[src/rtl/prog_loader.sv]
// Program image loader: takes a length/payload/checksum byte frame and writes
// the payload into the CPU RAM write port, holding the CPU in reset until a good image lands.
module prog_loader #(
    parameter int ADDR_W = 8,
    parameter logic [ADDR_W-1:0] BASE_ADDR = '0
) (
    input  logic              clk,
    input  logic              rst,
    input  logic              start,
    input  logic              in_valid,
    input  logic [7:0]        in_data,
    output logic              in_ready,
    output logic [ADDR_W-1:0] ld_addr,
    output logic [7:0]        ld_data,
    output logic              ld_we,
    output logic              cpu_rst_hold,
    output logic              done,
    output logic              err
);

    typedef enum logic [2:0] {
        S_IDLE,
        S_LEN,
        S_DATA,
        S_CSUM,
        S_DONE,
        S_ERR
    } state_t;

    state_t     state;
    state_t     state_nxt;
    logic [8:0] count;
    logic [7:0] sum;
    logic       accept;

    function automatic logic [7:0] sum_mod256(input logic [7:0] a, input logic [7:0] b);
        return a + b;
    endfunction

    assign accept = in_valid && in_ready;

    always_comb begin
        state_nxt = state;
        case (state)
            S_IDLE: if (start) state_nxt = S_LEN;
            S_LEN:  if (accept) state_nxt = S_DATA;
            S_DATA: if (accept && count == 9'd1) state_nxt = S_CSUM;
            S_CSUM: if (accept) state_nxt = (in_data == sum) ? S_DONE : S_ERR;
            S_DONE: if (start) state_nxt = S_LEN;
            S_ERR:  if (start) state_nxt = S_LEN;
            default: state_nxt = S_IDLE;
        endcase
    end

    always_ff @(posedge clk) begin
        if (rst) begin
            state        <= S_IDLE;
            in_ready     <= 1'b0;
            ld_we        <= 1'b0;
            ld_addr      <= BASE_ADDR;
            ld_data      <= 8'd0;
            cpu_rst_hold <= 1'b1;
            done         <= 1'b0;
            err          <= 1'b0;
            count        <= 9'd0;
            sum          <= 8'd0;
        end else begin
            state    <= state_nxt;
            // in_ready follows the state being entered, so it is valid on the first LEN cycle
            in_ready <= (state_nxt == S_LEN) || (state_nxt == S_DATA) || (state_nxt == S_CSUM);
            ld_we    <= 1'b0;

            // Address holds during the write cycle, then post-increments (wraps naturally)
            if (ld_we) ld_addr <= ld_addr + ADDR_W'(1);

            if (start && (state == S_DONE || state == S_ERR)) begin
                done         <= 1'b0;
                err          <= 1'b0;
                cpu_rst_hold <= 1'b1;
            end

            if (accept) begin
                case (state)
                    S_LEN: begin
                        count   <= (in_data == 8'd0) ? 9'd256 : {1'b0, in_data};
                        sum     <= 8'd0;
                        ld_addr <= BASE_ADDR;
                    end
                    S_DATA: begin
                        ld_data <= in_data;
                        ld_we   <= 1'b1;
                        sum     <= sum_mod256(sum, in_data);
                        count   <= count - 9'd1;
                    end
                    S_CSUM: begin
                        if (in_data == sum) begin
                            done         <= 1'b1;
                            err          <= 1'b0;
                            cpu_rst_hold <= 1'b0;
                        end else begin
                            done <= 1'b0;
                            err  <= 1'b1;
                        end
                    end
                    default: ;
                endcase
            end
        end
    end

endmodule

[config.mk]
export PLATFORM = asap7
export DESIGN_NAME = prog_loader
export DESIGN_NICKNAME = d
export VERILOG_FILES = /design/src/rtl/prog_loader.sv
export SDC_FILE = /design/constraint.sdc
export NUM_CORES = 1
export LEC_CHECK = 0
export BUFFER_PORTS_ARGS = -buffer_cell BUFx2_ASAP7_75t_R
export CAP_MARGIN = 10
export CORE_AREA = 1 1 9.5 9.7
export CORNER = BC
export CTS_BUF_LIST = BUFx8_ASAP7_75t_R
export CTS_CLUSTER_SIZE = 16
export DETAILED_ROUTE_END_ITERATION = 6
export DIE_AREA = 0 0 10.5 10.7
export MAX_ROUTING_LAYER = M5
export PLACE_DENSITY = 0.69
export SLEW_MARGIN = 10
export SYNTH_ARGS = -nofsm -noshare
export SYNTH_HDL_FRONTEND = slang
export SYNTH_SLANG_ARGS = --single-unit
[constraint.sdc]
# times in ps, capacitances in fF
create_clock -name clk -period 250 [get_ports clk]
set_clock_uncertainty 10 [all_clocks]
set_input_delay 25 -clock clk [delete_from_list [all_inputs] [get_ports clk]]
set_output_delay 25 -clock clk [all_outputs]
set_load 10 [all_outputs]
## Yosys cells after proc, flatten, opt, wreduce, memory -nomap -nowiden

Cells that the tools add are included.

- Output and inout bits: 21
- Flip-flop bits (word level): 41
- Input port bits: 12
- Logic and storage cells: 62

- Equal/unequal tests: 10
- Reduce and logical (&&, ||, !) cells: 13
- Add/sub/neg operators: 3
- Muxes and demuxes: 25
- Bitwise operators: 1

Operator list:

| operator | count |
|---|---|
| $mux W8 | 3 |
| $pmux W9 S2 | 1 |
| $pmux W8 S2 | 1 |
| $mux W1 | 14 |
| $eq A3 B2 Y1 const B | 4 |
| $mux W3 | 4 |
| $pmux W3 S4 | 1 |
| $eq A9 B1 Y1 const B | 1 |
| $mux W9 | 1 |
| $sub A9 B1 Y9 const B | 1 |
| $add A8 B1 Y8 const B | 1 |
| $add A8 B8 Y8 | 1 |
| $eq A8 B8 Y1 | 1 |
| $logic_not A8 Y1 | 1 |
| $eq A3 B1 Y1 const B | 2 |
| $eq A3 B3 Y1 const B | 2 |
| $reduce_and A2 Y1 | 2 |
| $logic_and A1 B1 Y1 | 3 |
| $logic_not A3 Y1 | 1 |
| $logic_or A1 B1 Y1 | 3 |
| $reduce_or A3 Y1 | 1 |
| $reduce_bool A2 Y1 | 1 |
| $reduce_or A2 Y1 | 1 |
| $not A1 Y1 | 1 |

## Longest topological paths before layout

Gate-level depths: netlist (run 1).

- Depth in word-level cells: 7
- Depth in mapped cells: 10
- Gate-level depth less buffers: 10

## Worst setup path after synthesis (run 1)

No wires, ideal clock.

- Path kind: reg-to-reg
- Start point: reg sum[0]
- End point: reg sum[7]
- Arrival: 225.6 ps
- Stages on the path, launching flop included: 11
- Required time: 224.7 ps
- Setup slack: -0.8 ps
- Path buffers: 0
- Clock period less this slack: 250.8 ps
- Library setup time: 15.3 ps
- Cells stage by stage: DFFHQNx1 > INVx1 > NAND2x1 > FAx1 > FAx1 > INVx1 > MAJx2 > AO221x1 > NAND3x1 > AND4x1 > AO221x2

- Cells in the longest elaborated chain, start to end: 2

Ends and longest elaborated chain:

| what | RTL line | RTL |
|---|---|---|
| start, declared | 33 | `logic [7:0] sum;` |
| start signal, assigned | 92 | `sum <= sum_mod256(sum, in_data);` |
| $add A8 B8 Y8 | 37 | `return a + b;` |
| $pmux W8 S2 | 83 | `case (state)` |

No other way between the ends.
A chain may end at the register's enable or synchronous reset.

## Worst setup path after layout (run 1)

Same ends and word-level chain as after synthesis.

==> results of run 1 <==
-- final timing paths --
check	start	endpoint	depth (start not counted)
worst min register to register	sum[2]	sum[2]	1
worst min-delay path	rst	done	2
worst max register to register	sum[0]	sum[7]	10
worst max-delay path	sum[0]	sum[7]	10
-- timing repair --
item	CTS	global route
endpoints found under the hold margin	0	0
hold buffers	0	0
setup buffers	0	2
setup endpoints to repair	0	1
-- power by group through the flow --
| stage | logic, W | clock network [W] | registers, W |
|---|---|---|---|
| floorplan | 0.0000714 | 0 | 0.000274 |
| global placement | 0.0000851 | 0 | 0.000276 |
| detailed placement | 0.0000852 | 0 | 0.000276 |
| CTS | 0.0000855 | 0.000189 | 0.000268 |
| global route | 0.0000895 | 0.000196 | 0.000268 |
| finish | 0.0000857 | 0.000187 | 0.000268 |
-- critical path: cells and delay by family (launching register included) --
kind	cells	cell delay [ps]
fa+ha+maj	3	72
simple gates	2	27
compound gates	3	71
buf+inv	2	21
flops	1	40
-- registers in the layout, indices dropped and copies added, names as in the netlist --
name and flops:
done 1, state 3, ld_we 1, count 9, sum 8, err 1, ld_addr 8, cpu_rst_hold 1
ld_data 8, in_ready 1
-- stage by stage --
stage          worst slack, ps  area (sq um)  TNS (ps)  cells  hold slack (ps)
2_1_floorplan            1.457         34.57         0    280            20.57
3_3_place_gp             5.426         38.49         0    373            31.87
3_5_place_dp             1.168         38.49         0    373            32.20
4_1_cts                  3.825         39.57         0    381           0.5984
5_1_grt                -0.6475         39.75   -0.6475    383            2.191
6_report                 4.205         39.75         0    383         -0.05534
-- cell families after synthesis --
logic type	share of synthesized area
xor+xnor	0.05146
buf+inv	0.1025
flops	0.3458
compound gates	0.2181
simple gates	0.2476
fa+ha+maj	0.03458
-- per-layer routing --
| metal | share of wire | vias up | GRT usage |
|---|---|---|---|
| M4 | 0.090 | 18 | 0.02416 |
| M1 | - | 1017 | - |
| M6 | 0 | 0 | - |
| M3 | 0.47 | 127 | 0.1482 |
| M7 | 0 | - | - |
| M5 | 0.028 | 0 | 0.02027 |
| M2 | 0.41 | 1335 | 0.1689 |
-- cell type report --
| class | count | area share |
|---|---|---|
| Clock buffer | 5 | 0.02201 |
| Clock inverter | 3 | 0.005136 |
| Inverter | 51 | 0.05943 |
| Multi-Input combinational cell | 176 | 0.4798 |
| Sequential cell | 41 | 0.3008 |
| Tap cell | 62 | 0.04549 |
| Timing Repair Buffer | 45 | 0.08731 |
-- layout by cell type, fill, tap and decap left out --
master	n
AO21x1	14
BUFx3	13
AO221x1	6
OR4x1	2
DFFHQNx1	41
XOR2x2	2
AO22x1	3
INVx6	1
AND5x2	1
OA21x2	7
OR2x2	13
MAJx2	6
AOI211x1	2
INVx2	2
NAND3x1	1
AO221x2	1
BUFx8	5
OAI21x1	4
INVx3	2
AND2x2	12
AND3x2	1
XNOR2x1	1
OA211x2	15
AO32x1	4
INVx4	1
AND3x1	18
INVx1	48
OR3x1	10
OAI22x1	1
FAx1	2
OR3x2	1
AOI21x1	5
AND4x1	6
AOI221x1	2
BUFx2	32
XNOR2x2	8
NAND2x1	23
NOR2x1	5
==> results.json, run 1 <==
{
  "swShare": 0.2727,
  "fillers": 380,
  "grt_use_total": 0.09699,
  "crit_path_end_kind": "register",
  "start_kind": "register",
  "period_share": 0.9832,
  "gp_congestion": 0.5608,
  "die_h_um": 10.70,
  "holdWs_ps": -0.05534,
  "ant_nets": 0,
  "grt_max_degree": 19,
  "dp_hpwl_um": 502.6,
  "grt_pass1_wl_um": 1072,
  "grt_overflow_total": 0,
  "irDropWorstVdd_uv": 3292,
  "drc": 0,
  "cp_cell_sequence": "INVx1, NAND2x1, FAx1, FAx1, INVx1, MAJx2, AO221x1, AO21x1, AND4x1, AO221x2",
  "timing.final.max_slew_violations": 0,
  "async_reset_ff_frac": 0,
  "cp.arrival_ps": 270,
  "pin_count": 33,
  "nets": 334,
  "initial_core_util": 0.4903,
  "ys.warnings.count": 1,
  "final_layout_size_suffix_gt1_frac": 0.3832,
  "syn_area_per_cell_sq_um": 0.1235,
  "ys_ff_latch": 41,
  "routed_via_density": 6.520,
  "hold_path_class": "input pin to register",
  "relSlewSlack": 0.8205,
  "multiInputGateArea_sq_um": 19.07,
  "cts_tree": "done",
  "syn_to_final_growth_pct": 14.97,
  "syn_inst": 280,
  "ctsLongestPathBuffers": 2,
  "cap_violations": 0,
  "wl_m4_um": 59,
  "crit_fanout": 2,
  "fp.dieArea_sq_um": 112.4,
  "syn_nets": 294,
  "p_sw_w": 0.0001473,
  "leakagePower_nw": 26.61,
  "clockPowerShare": 0.346,
  "setup_viol": 0,
  "finalWirelength_um": 654,
  "grt_pass1_vias": 2386,
  "num_antenna_cells": 0,
  "synth_area_leaders": "DFFHQNx1 (35%), INVx1 (6.1%), NAND2x1 (5.8%), OA211x2 (5.1%), AND3x1 (4.6%)",
  "tightest_slew_ps": 57.44,
  "slowest_stage": "DFFHQNx1",
  "yosys.cell_types.count": 36,
  "drt_first_iter_violations": 71,
  "wl_per_cell_um": 1.708,
  "synth.top_cell.area_share": 0.3458,
  "vias": 2497,
  "critical_path_required_ps": 274,
  "synth_ff_type": "DFFHQNx1",
  "syn_area_sq_um": 34.57,
  "clock_sinks": 41,
  "fmax_mhz": 4068,
  "wl_m2_um": 266,
  "p_int_w": 0.0003928,
  "synth_seq_area_share": 0.3458,
  "core_area_sq_um": 70.51,
  "clk_pin_slew_ps": 13,
  "clk_latency_ps": 37,
  "finalPower_w": 0.0005402,
  "p_seq_frac": 0.496,
  "synth.most_common_cell": "INVx1",
  "synth_top_cell_by_area": "DFFHQNx1",
  "hold_violations": 1,
  "io_buffers": 32,
  "wl_m3_um": 308,
  "min_period_ps": 245.8,
  "pwr-share-comb": 0.159,
  "die_x_um": 10.50,
  "r2r_slack_ps": 4,
  "violations": "hold timing",
  "h-tree-depth": 2,
  "firstDrtPassIters": 4,
  "std_cell_rows": 31,
  "regArea_sq_um": 11.96,
  "cpPeakStageDelay_ps": 40,
  "power_density_mw_per_mm2": 13590,
  "crit_type": "register to register",
  "status": "finished with violations",
  "numCtsBuffers": 5,
  "cts_resized": 0,
  "final_util": 0.5637,
  "root_buffer": "BUFx8",
  "synth_common_cells": "INVx1 (48), DFFHQNx1 (41), NAND2x1 (23)"
}
Note: power is estimated with default switching activity, not from simulation.
==> run 2: changes to the inputs <==
--- a/config.mk
+++ b/config.mk
@@ -5,16 +5,19 @@
 export SDC_FILE = /design/constraint.sdc
 export NUM_CORES = 1
 export LEC_CHECK = 0
+export ABC_CLOCK_PERIOD_IN_PS = 250
 export BUFFER_PORTS_ARGS = -buffer_cell BUFx2_ASAP7_75t_R
 export CAP_MARGIN = 10
-export CORE_AREA = 1 1 9.5 9.7
+export CELL_PAD_IN_SITES_DETAIL_PLACEMENT = 1
+export CELL_PAD_IN_SITES_GLOBAL_PLACEMENT = 2
+export CORE_AREA = 1 1 11.1 11.3
 export CORNER = BC
 export CTS_BUF_LIST = BUFx8_ASAP7_75t_R
 export CTS_CLUSTER_SIZE = 16
 export DETAILED_ROUTE_END_ITERATION = 6
-export DIE_AREA = 0 0 10.5 10.7
+export DIE_AREA = 0 0 12.1 12.3
 export MAX_ROUTING_LAYER = M5
-export PLACE_DENSITY = 0.69
+export PLACE_DENSITY = 0.89
 export SLEW_MARGIN = 10
 export SYNTH_ARGS = -nofsm -noshare
 export SYNTH_HDL_FRONTEND = slang
==> run 2 against run 1 <==
The run now ends clean. Flip-flop and latch count unchanged. Critical path type unchanged. Wire length increased by 10%. Via count up 2.3%. Global-route usage is 1.7 points lower. Highest routed layer unchanged. Die area is 32% higher. Worst setup slack got worse by 1.5 ps. Final cell count is 3.4% higher. Register-to-register slack is essentially flat.
==> results.json, run 2 (synthesis results as in run 1) <==
{
  "status": "completed",
  "routed_via_density": 6.452,
  "drt_first_iter_violations": 92,
  "numCtsBuffers": 5,
  "crit_fanout": 2,
  "die_x_um": 12.10,
  "h-tree-depth": 2,
  "drc": 0,
  "largest_reg_flops": 9,
  "slowest_stage": "DFFHQNx1",
  "initial_core_util": 0.3445,
  "path_depth": 10,
  "min_period_ps": 247.2,
  "hold_end": "sum[2]",
  "ctsLongestPathBuffers": 2,
  "syn_to_final_growth_pct": 16.62,
  "core_area_sq_um": 100.3,
  "crit_path_end_kind": "register",
  "fin_ws_ps": 2.752,
  "root_buffer": "BUFx8",
  "cpPeakStageDelay_ps": 40,
  "wl_per_cell_um": 1.821,
  "fmax_mhz": 4045,
  "cap_violations": 0,
  "firstDrtPassIters": 3,
  "fillers": 646,
  "cts_tree": "done",
  "critical_path_required_ps": 274,
  "num_antenna_cells": 0,
  "clk_pin_slew_ps": 13,
  "final_layout_size_suffix_gt1_frac": 0.3820,
  "cp_cell_sequence": "INVx1, NAND2x1, FAx1, FAx1, INVx1, MAJx2, AO221x1, AO21x1, AND4x1, AO221x2",
  "finalWirelength_um": 721,
  "multiInputGateArea_sq_um": 19.07,
  "grt_pass1_wl_um": 1184,
  "dp_slack_ps": 0.1140,
  "whs_path_depth": 3,
  "dp.cells": 386,
  "dp_hpwl_um": 564.7,
  "pin_count": 33,
  "rr_startpoint": "sum[0]",
  "cp.arrival_ps": 271,
  "setup_viol": 0,
  "start_kind": "register",
  "regMostFlops": "count",
  "cts_resized": 0,
  "grt_max_degree": 19,
  "relSlewSlack": 0.7956,
  "tightest_slew_ps": 65.40,
  "grt_pass1_vias": 2505,
  "hold_violations": 0,
  "period_share": 0.9890,
  "nets": 335,
  "layout_commonest_cell": "INVx1",
  "timing.final.max_slew_violations": 0,
  "grt_use_total": 0.08013,
  "hp-start": "in_data[2]",
  "r2r_cells": 10,
  "fp.dieArea_sq_um": 148.8,
  "r2r_slack_ps": 3,
  "cp_top_family": "adder cells",
  "irDropWorstVdd_uv": 3476,
  "crit_type": "register to register",
  "clock_sinks": 41,
  "gp_congestion": 0.5977,
  "power_density_mw_per_mm2": 13780,
  "hold_path_class": "input pin to register",
  "vias": 2555,
  "reg2reg_to": "sum[7]",
  "std_cell_rows": 37,
  "final_cell_mix": "INVx1 (49), DFFHQNx1 (41), BUFx2 (33), NAND2x1 (23), AND3x1 (18)",
  "fin_cells": 396,
  "io_buffers": 32,
  "critPathBufInv": 2,
  "rsz0062_at_grt": "true",
  "ant_nets": 0,
  "grt_overflow_total": 0,
  "clk_latency_ps": 37,
  "startpoint": "sum[0]",
  "die_h_um": 12.30,
  "leakagePower_nw": 26.88,
  "regArea_sq_um": 11.96
}
run 2: changes by cell type in the layout (fill, tap and decap cells not counted), sizes merged:
cell,before,now
BUF,50,52
INV,54,53
run 2: worst max path at each step:
stage / to / slack, ps
6_report: sum[7] / 3
5_1_grt: sum[7] / -4
4_1_cts: sum[7] / 3
3_5_place_dp: sum[7] / 0.1
3_3_place_gp: sum[7] / 5
2_1_floorplan: sum[7] / 1
run 2: worst reg2reg max path, delay by kind of cell, from the launching register on:
family | cells | stage delay (ps)
and+or+nand+nor | 2 | 27
DFF | 1 | 40
AOI/OAI and AO/OA | 3 | 71
buffers and inverters | 2 | 22
adders and majority gates | 3 | 74
run 2: final cells by class:
cell class,count,share of cell area
flip-flops and latches,41,0.2966
repair buffers,46,0.08933
clock buffers,6,0.02604
clock inverters,2,0.002893
inverters,51,0.05859
well taps,74,0.05353
multi-input cells,176,0.4731
run 2: timing repair:
action	4_1_cts	5_1_grt
hold buffers	1	0
endpoints found under the hold margin	2	0
setup endpoints to repair	0	2
setup buffers	0	1
run 2: through the flow:
stage / hold WS [ps] / area, sq um / utilization / power [W] / TNS, ps
final: 6.649 / 40.31 / 0.4018 / 0.0005556 / 0
after CTS: 5.899 / 40.23 / 0.4009 / 0.0005590 / 0
after global routing: 8.743 / 40.31 / 0.4018 / 0.0005705 / -5.273
after floorplan: 20.57 / 34.57 / - / 0.0003454 / 0
after global placement: 31.91 / 38.99 / 0.3886 / 0.0003621 / 0
after detailed placement: 32.39 / 38.99 / 0.3886 / 0.0003629 / 0
run 2: metal layers:
| metal | vias up | wire [um] | GRT usage |
|---|---|---|---|
| M4 | 22 | 44 | 0.01622 |
| M6 | 0 | 0 | - |
| M3 | 108 | 350 | 0.1226 |
| M5 | 0 | 19 | 0.01873 |
| M1 | 1020 | - | - |
| M2 | 1405 | 307 | 0.1418 |
| M7 | - | 0 | - |
run 2: report_power, final:
part,internal [W],switching (W)
Clock,0.000112,0.0000888
Sequential,0.000259,0.00000921
Combinational,0.0000391,0.0000482
==> run 3: changes to the inputs <==
==> config.mk (replaced) <==
export PLATFORM = asap7
export DESIGN_NAME = prog_loader
export DESIGN_NICKNAME = d
export VERILOG_FILES = /design/src/rtl/prog_loader.sv
export SDC_FILE = /design/constraint.sdc
export NUM_CORES = 1
export LEC_CHECK = 0
export ABC_CLOCK_PERIOD_IN_PS = 250
export BUFFER_PORTS_ARGS = -buffer_cell BUFx3_ASAP7_75t_R
export CAP_MARGIN = 10
export CELL_PAD_IN_SITES_DETAIL_PLACEMENT = 1
export CELL_PAD_IN_SITES_GLOBAL_PLACEMENT = 2
export CORE_AREA = 1 1 13.2 13.4
export CORNER = BC
export CTS_BUF_LIST = BUFx8_ASAP7_75t_R
export CTS_CLUSTER_SIZE = 16
export DETAILED_ROUTE_END_ITERATION = 6
export DIE_AREA = 0 0 14.2 14.4
export MAX_ROUTING_LAYER = M5
export PLACE_DENSITY_LB_ADDON = 0.1
export SLEW_MARGIN = 10
export SYNTH_ARGS = -nofsm -noshare
export SYNTH_HDL_FRONTEND = slang
export SYNTH_SLANG_ARGS = --single-unit
==> run 3 against run 2 <==
Cell area grew 2.8%. Utilization shrank 12 points. Die area grew 37%. Via count shrank 2.4%. Sequential share of layout area shrank 0.81 points. First-iteration DRC count shrank 24%. Wire length grew 14%. Critical path depth is the same. Sequential power is essentially flat. Critical path type unchanged. Highest routed layer unchanged.
==> results.json, run 3 (synthesis results as in run 1) <==
{
  "r2r_slack_ps": 5,
  "std_cell_rows": 45,
  "r2r_cells": 10,
  "slowest_stage": "DFFHQNx1",
  "finalWirelength_um": 823,
  "initial_core_util": 0.2342,
  "cts_tree": "done",
  "final_cell_area_sq_um": 41.45,
  "min_period_ps": 245.4,
  "cp_cell_sequence": "INVx1, NAND2x1, FAx1, FAx1, INVx1, MAJx2, AO221x1, AO21x1, AND4x1, AO221x2",
  "die_x_um": 14.20,
  "power_density_mw_per_mm2": 13940,
  "root_buffer": "BUFx8",
  "dp_hpwl_um": 628.7,
  "ant_nets": 0,
  "crit_path_end_kind": "register",
  "h-tree-depth": 2,
  "rr_startpoint": "sum[0]",
  "routed_via_density": 6.039,
  "setup_tns_ps": 0,
  "cts_resized": 0,
  "fin_cells": 413,
  "regMostFlops": "count",
  "dpl-instance-area_sq_um": 39.92,
  "critPathBufInv": 2,
  "hold_path_class": "input pin to register",
  "crit_fanout": 2,
  "tightest_slew_ps": 56.44,
  "fp.dieArea_sq_um": 204.5,
  "dp_slack_ps": -0.2771,
  "nets": 336,
  "grt_pass1_wl_um": 1301,
  "grt_overflow_total": 0,
  "vias": 2494,
  "hold_end": "sum[2]",
  "pin_count": 33,
  "cp_top_family": "adder cells",
  "num_antenna_cells": 0,
  "rsz0062_at_grt": "true",
  "dp.cells": 402,
  "final_util": 0.2808,
  "final_layout_size_suffix_gt1_frac": 0.3870,
  "critical_path_required_ps": 276,
  "fillers": 802,
  "largest_reg_flops": 9,
  "final_cell_mix": "INVx1 (48), BUFx3 (45), DFFHQNx1 (41), NAND2x1 (23), AND3x1 (18)",
  "ctsLongestPathBuffers": 2,
  "cp.arrival_ps": 271,
  "period_share": 0.9817,
  "wl_per_cell_um": 1.993,
  "setup_viol": 0,
  "core_area_sq_um": 147.6,
  "die_h_um": 14.40,
  "drt_first_iter_violations": 70,
  "grt_pass1_vias": 2485,
  "hp-start": "in_data[2]",
  "crit_type": "register to register",
  "grt_max_degree": 19,
  "fin_ws_ps": 4.580,
  "reg2reg_to": "sum[7]",
  "grt_use_total": 0.06766,
  "irDropWorstVdd_uv": 2969,
  "start_kind": "register",
  "gp_congestion": 0.5402,
  "cap_violations": 0,
  "clk_latency_ps": 38,
  "firstDrtPassIters": 2,
  "leakagePower_nw": 27.98,
  "io_buffers": 32,
  "clk_pin_slew_ps": 13,
  "syn_to_final_growth_pct": 19.91,
  "cpPeakStageDelay_ps": 40,
  "hold_violations": 0,
  "whs_path_depth": 3,
  "relSlewSlack": 0.8236,
  "drc": 0,
  "layout_commonest_cell": "INVx1",
  "numCtsBuffers": 5,
  "startpoint": "sum[0]",
  "timing.final.max_slew_violations": 0,
  "status": "completed",
  "clock_sinks": 41,
  "fmax_mhz": 4075
}
-- run 3: worst reg2reg max path, stage by stage, from the launching register on --
cell,delay (ps)
DFFHQNx1,40
INVx1,10
NAND2x1,13
FAx1,23
FAx1,27
INVx1,11
MAJx2,23
AO221x1,26
AO21x1,21
AND4x1,14
AO221x2,24
-- run 3: metrics by stage --
| step | power (W) | hold slack [ps] |
|---|---|---|
| 2_1_floorplan | 0.0003454 | 20.57 |
| 3_3_place_gp | 0.0003673 | 32.00 |
| 3_5_place_dp | 0.0003665 | 32.30 |
| 4_1_cts | 0.0005838 | 1.104 |
| 5_1_grt | 0.0005976 | 3.948 |
| 6_report | 0.0005778 | 4.055 |
-- run 3: worst max-delay path by stage --
stage,cells after the start,end,slack (ps)
floorplan,10,sum[7],1
global placement,10,sum[7],4
detailed placement,10,sum[7],-0.3
CTS,10,sum[7],3
global route,10,sum[7],-4
finish,10,sum[7],5
-- run 3: power breakdown --
| group | switching, W | internal, W | leakage [nW] |
|---|---|---|---|
| Clock | 0.0000912 | 0.000128 | 1.10 |
| Combinational | 0.0000492 | 0.0000419 | 20.2 |
| Sequential | 0.00000910 | 0.000259 | 6.70 |
| Total | 0.000150 | 0.000428 | 28.0 |
-- run 3: what timing repair did --
action | 4_1_cts | 5_1_grt
hold endpoints to repair | 5 | 0
hold buffers | 1 | 0
setup buffers | 0 | 2
endpoints found under the setup margin | 0 | 2
-- run 3: metal layers --
| layer | part of all wire | routed length [um] | global-route usage |
|---|---|---|---|
| M6 | 0 | 0 | - |
| M5 | 0.024 | 20 | 0.01602 |
| M3 | 0.46 | 377 | 0.09579 |
| M2 | 0.47 | 383 | 0.1253 |
| M7 | 0 | 0 | - |
| M4 | 0.051 | 42 | 0.01801 |
-- run 3: cell type report --
| class | instances | area, sq um | area share |
|---|---|---|---|
| Multi-Input combinational cell | 176 | 19.07 | 0.4601 |
| Sequential cell | 41 | 11.96 | 0.2884 |
| Timing Repair Buffer | 47 | 4.155 | 0.1002 |
| Tap cell | 90 | 2.624 | 0.06331 |
| Inverter | 51 | 2.362 | 0.05698 |
| Clock buffer | 7 | 1.225 | 0.02955 |
| Clock inverter | 1 | 0.05832 | 0.001407 |
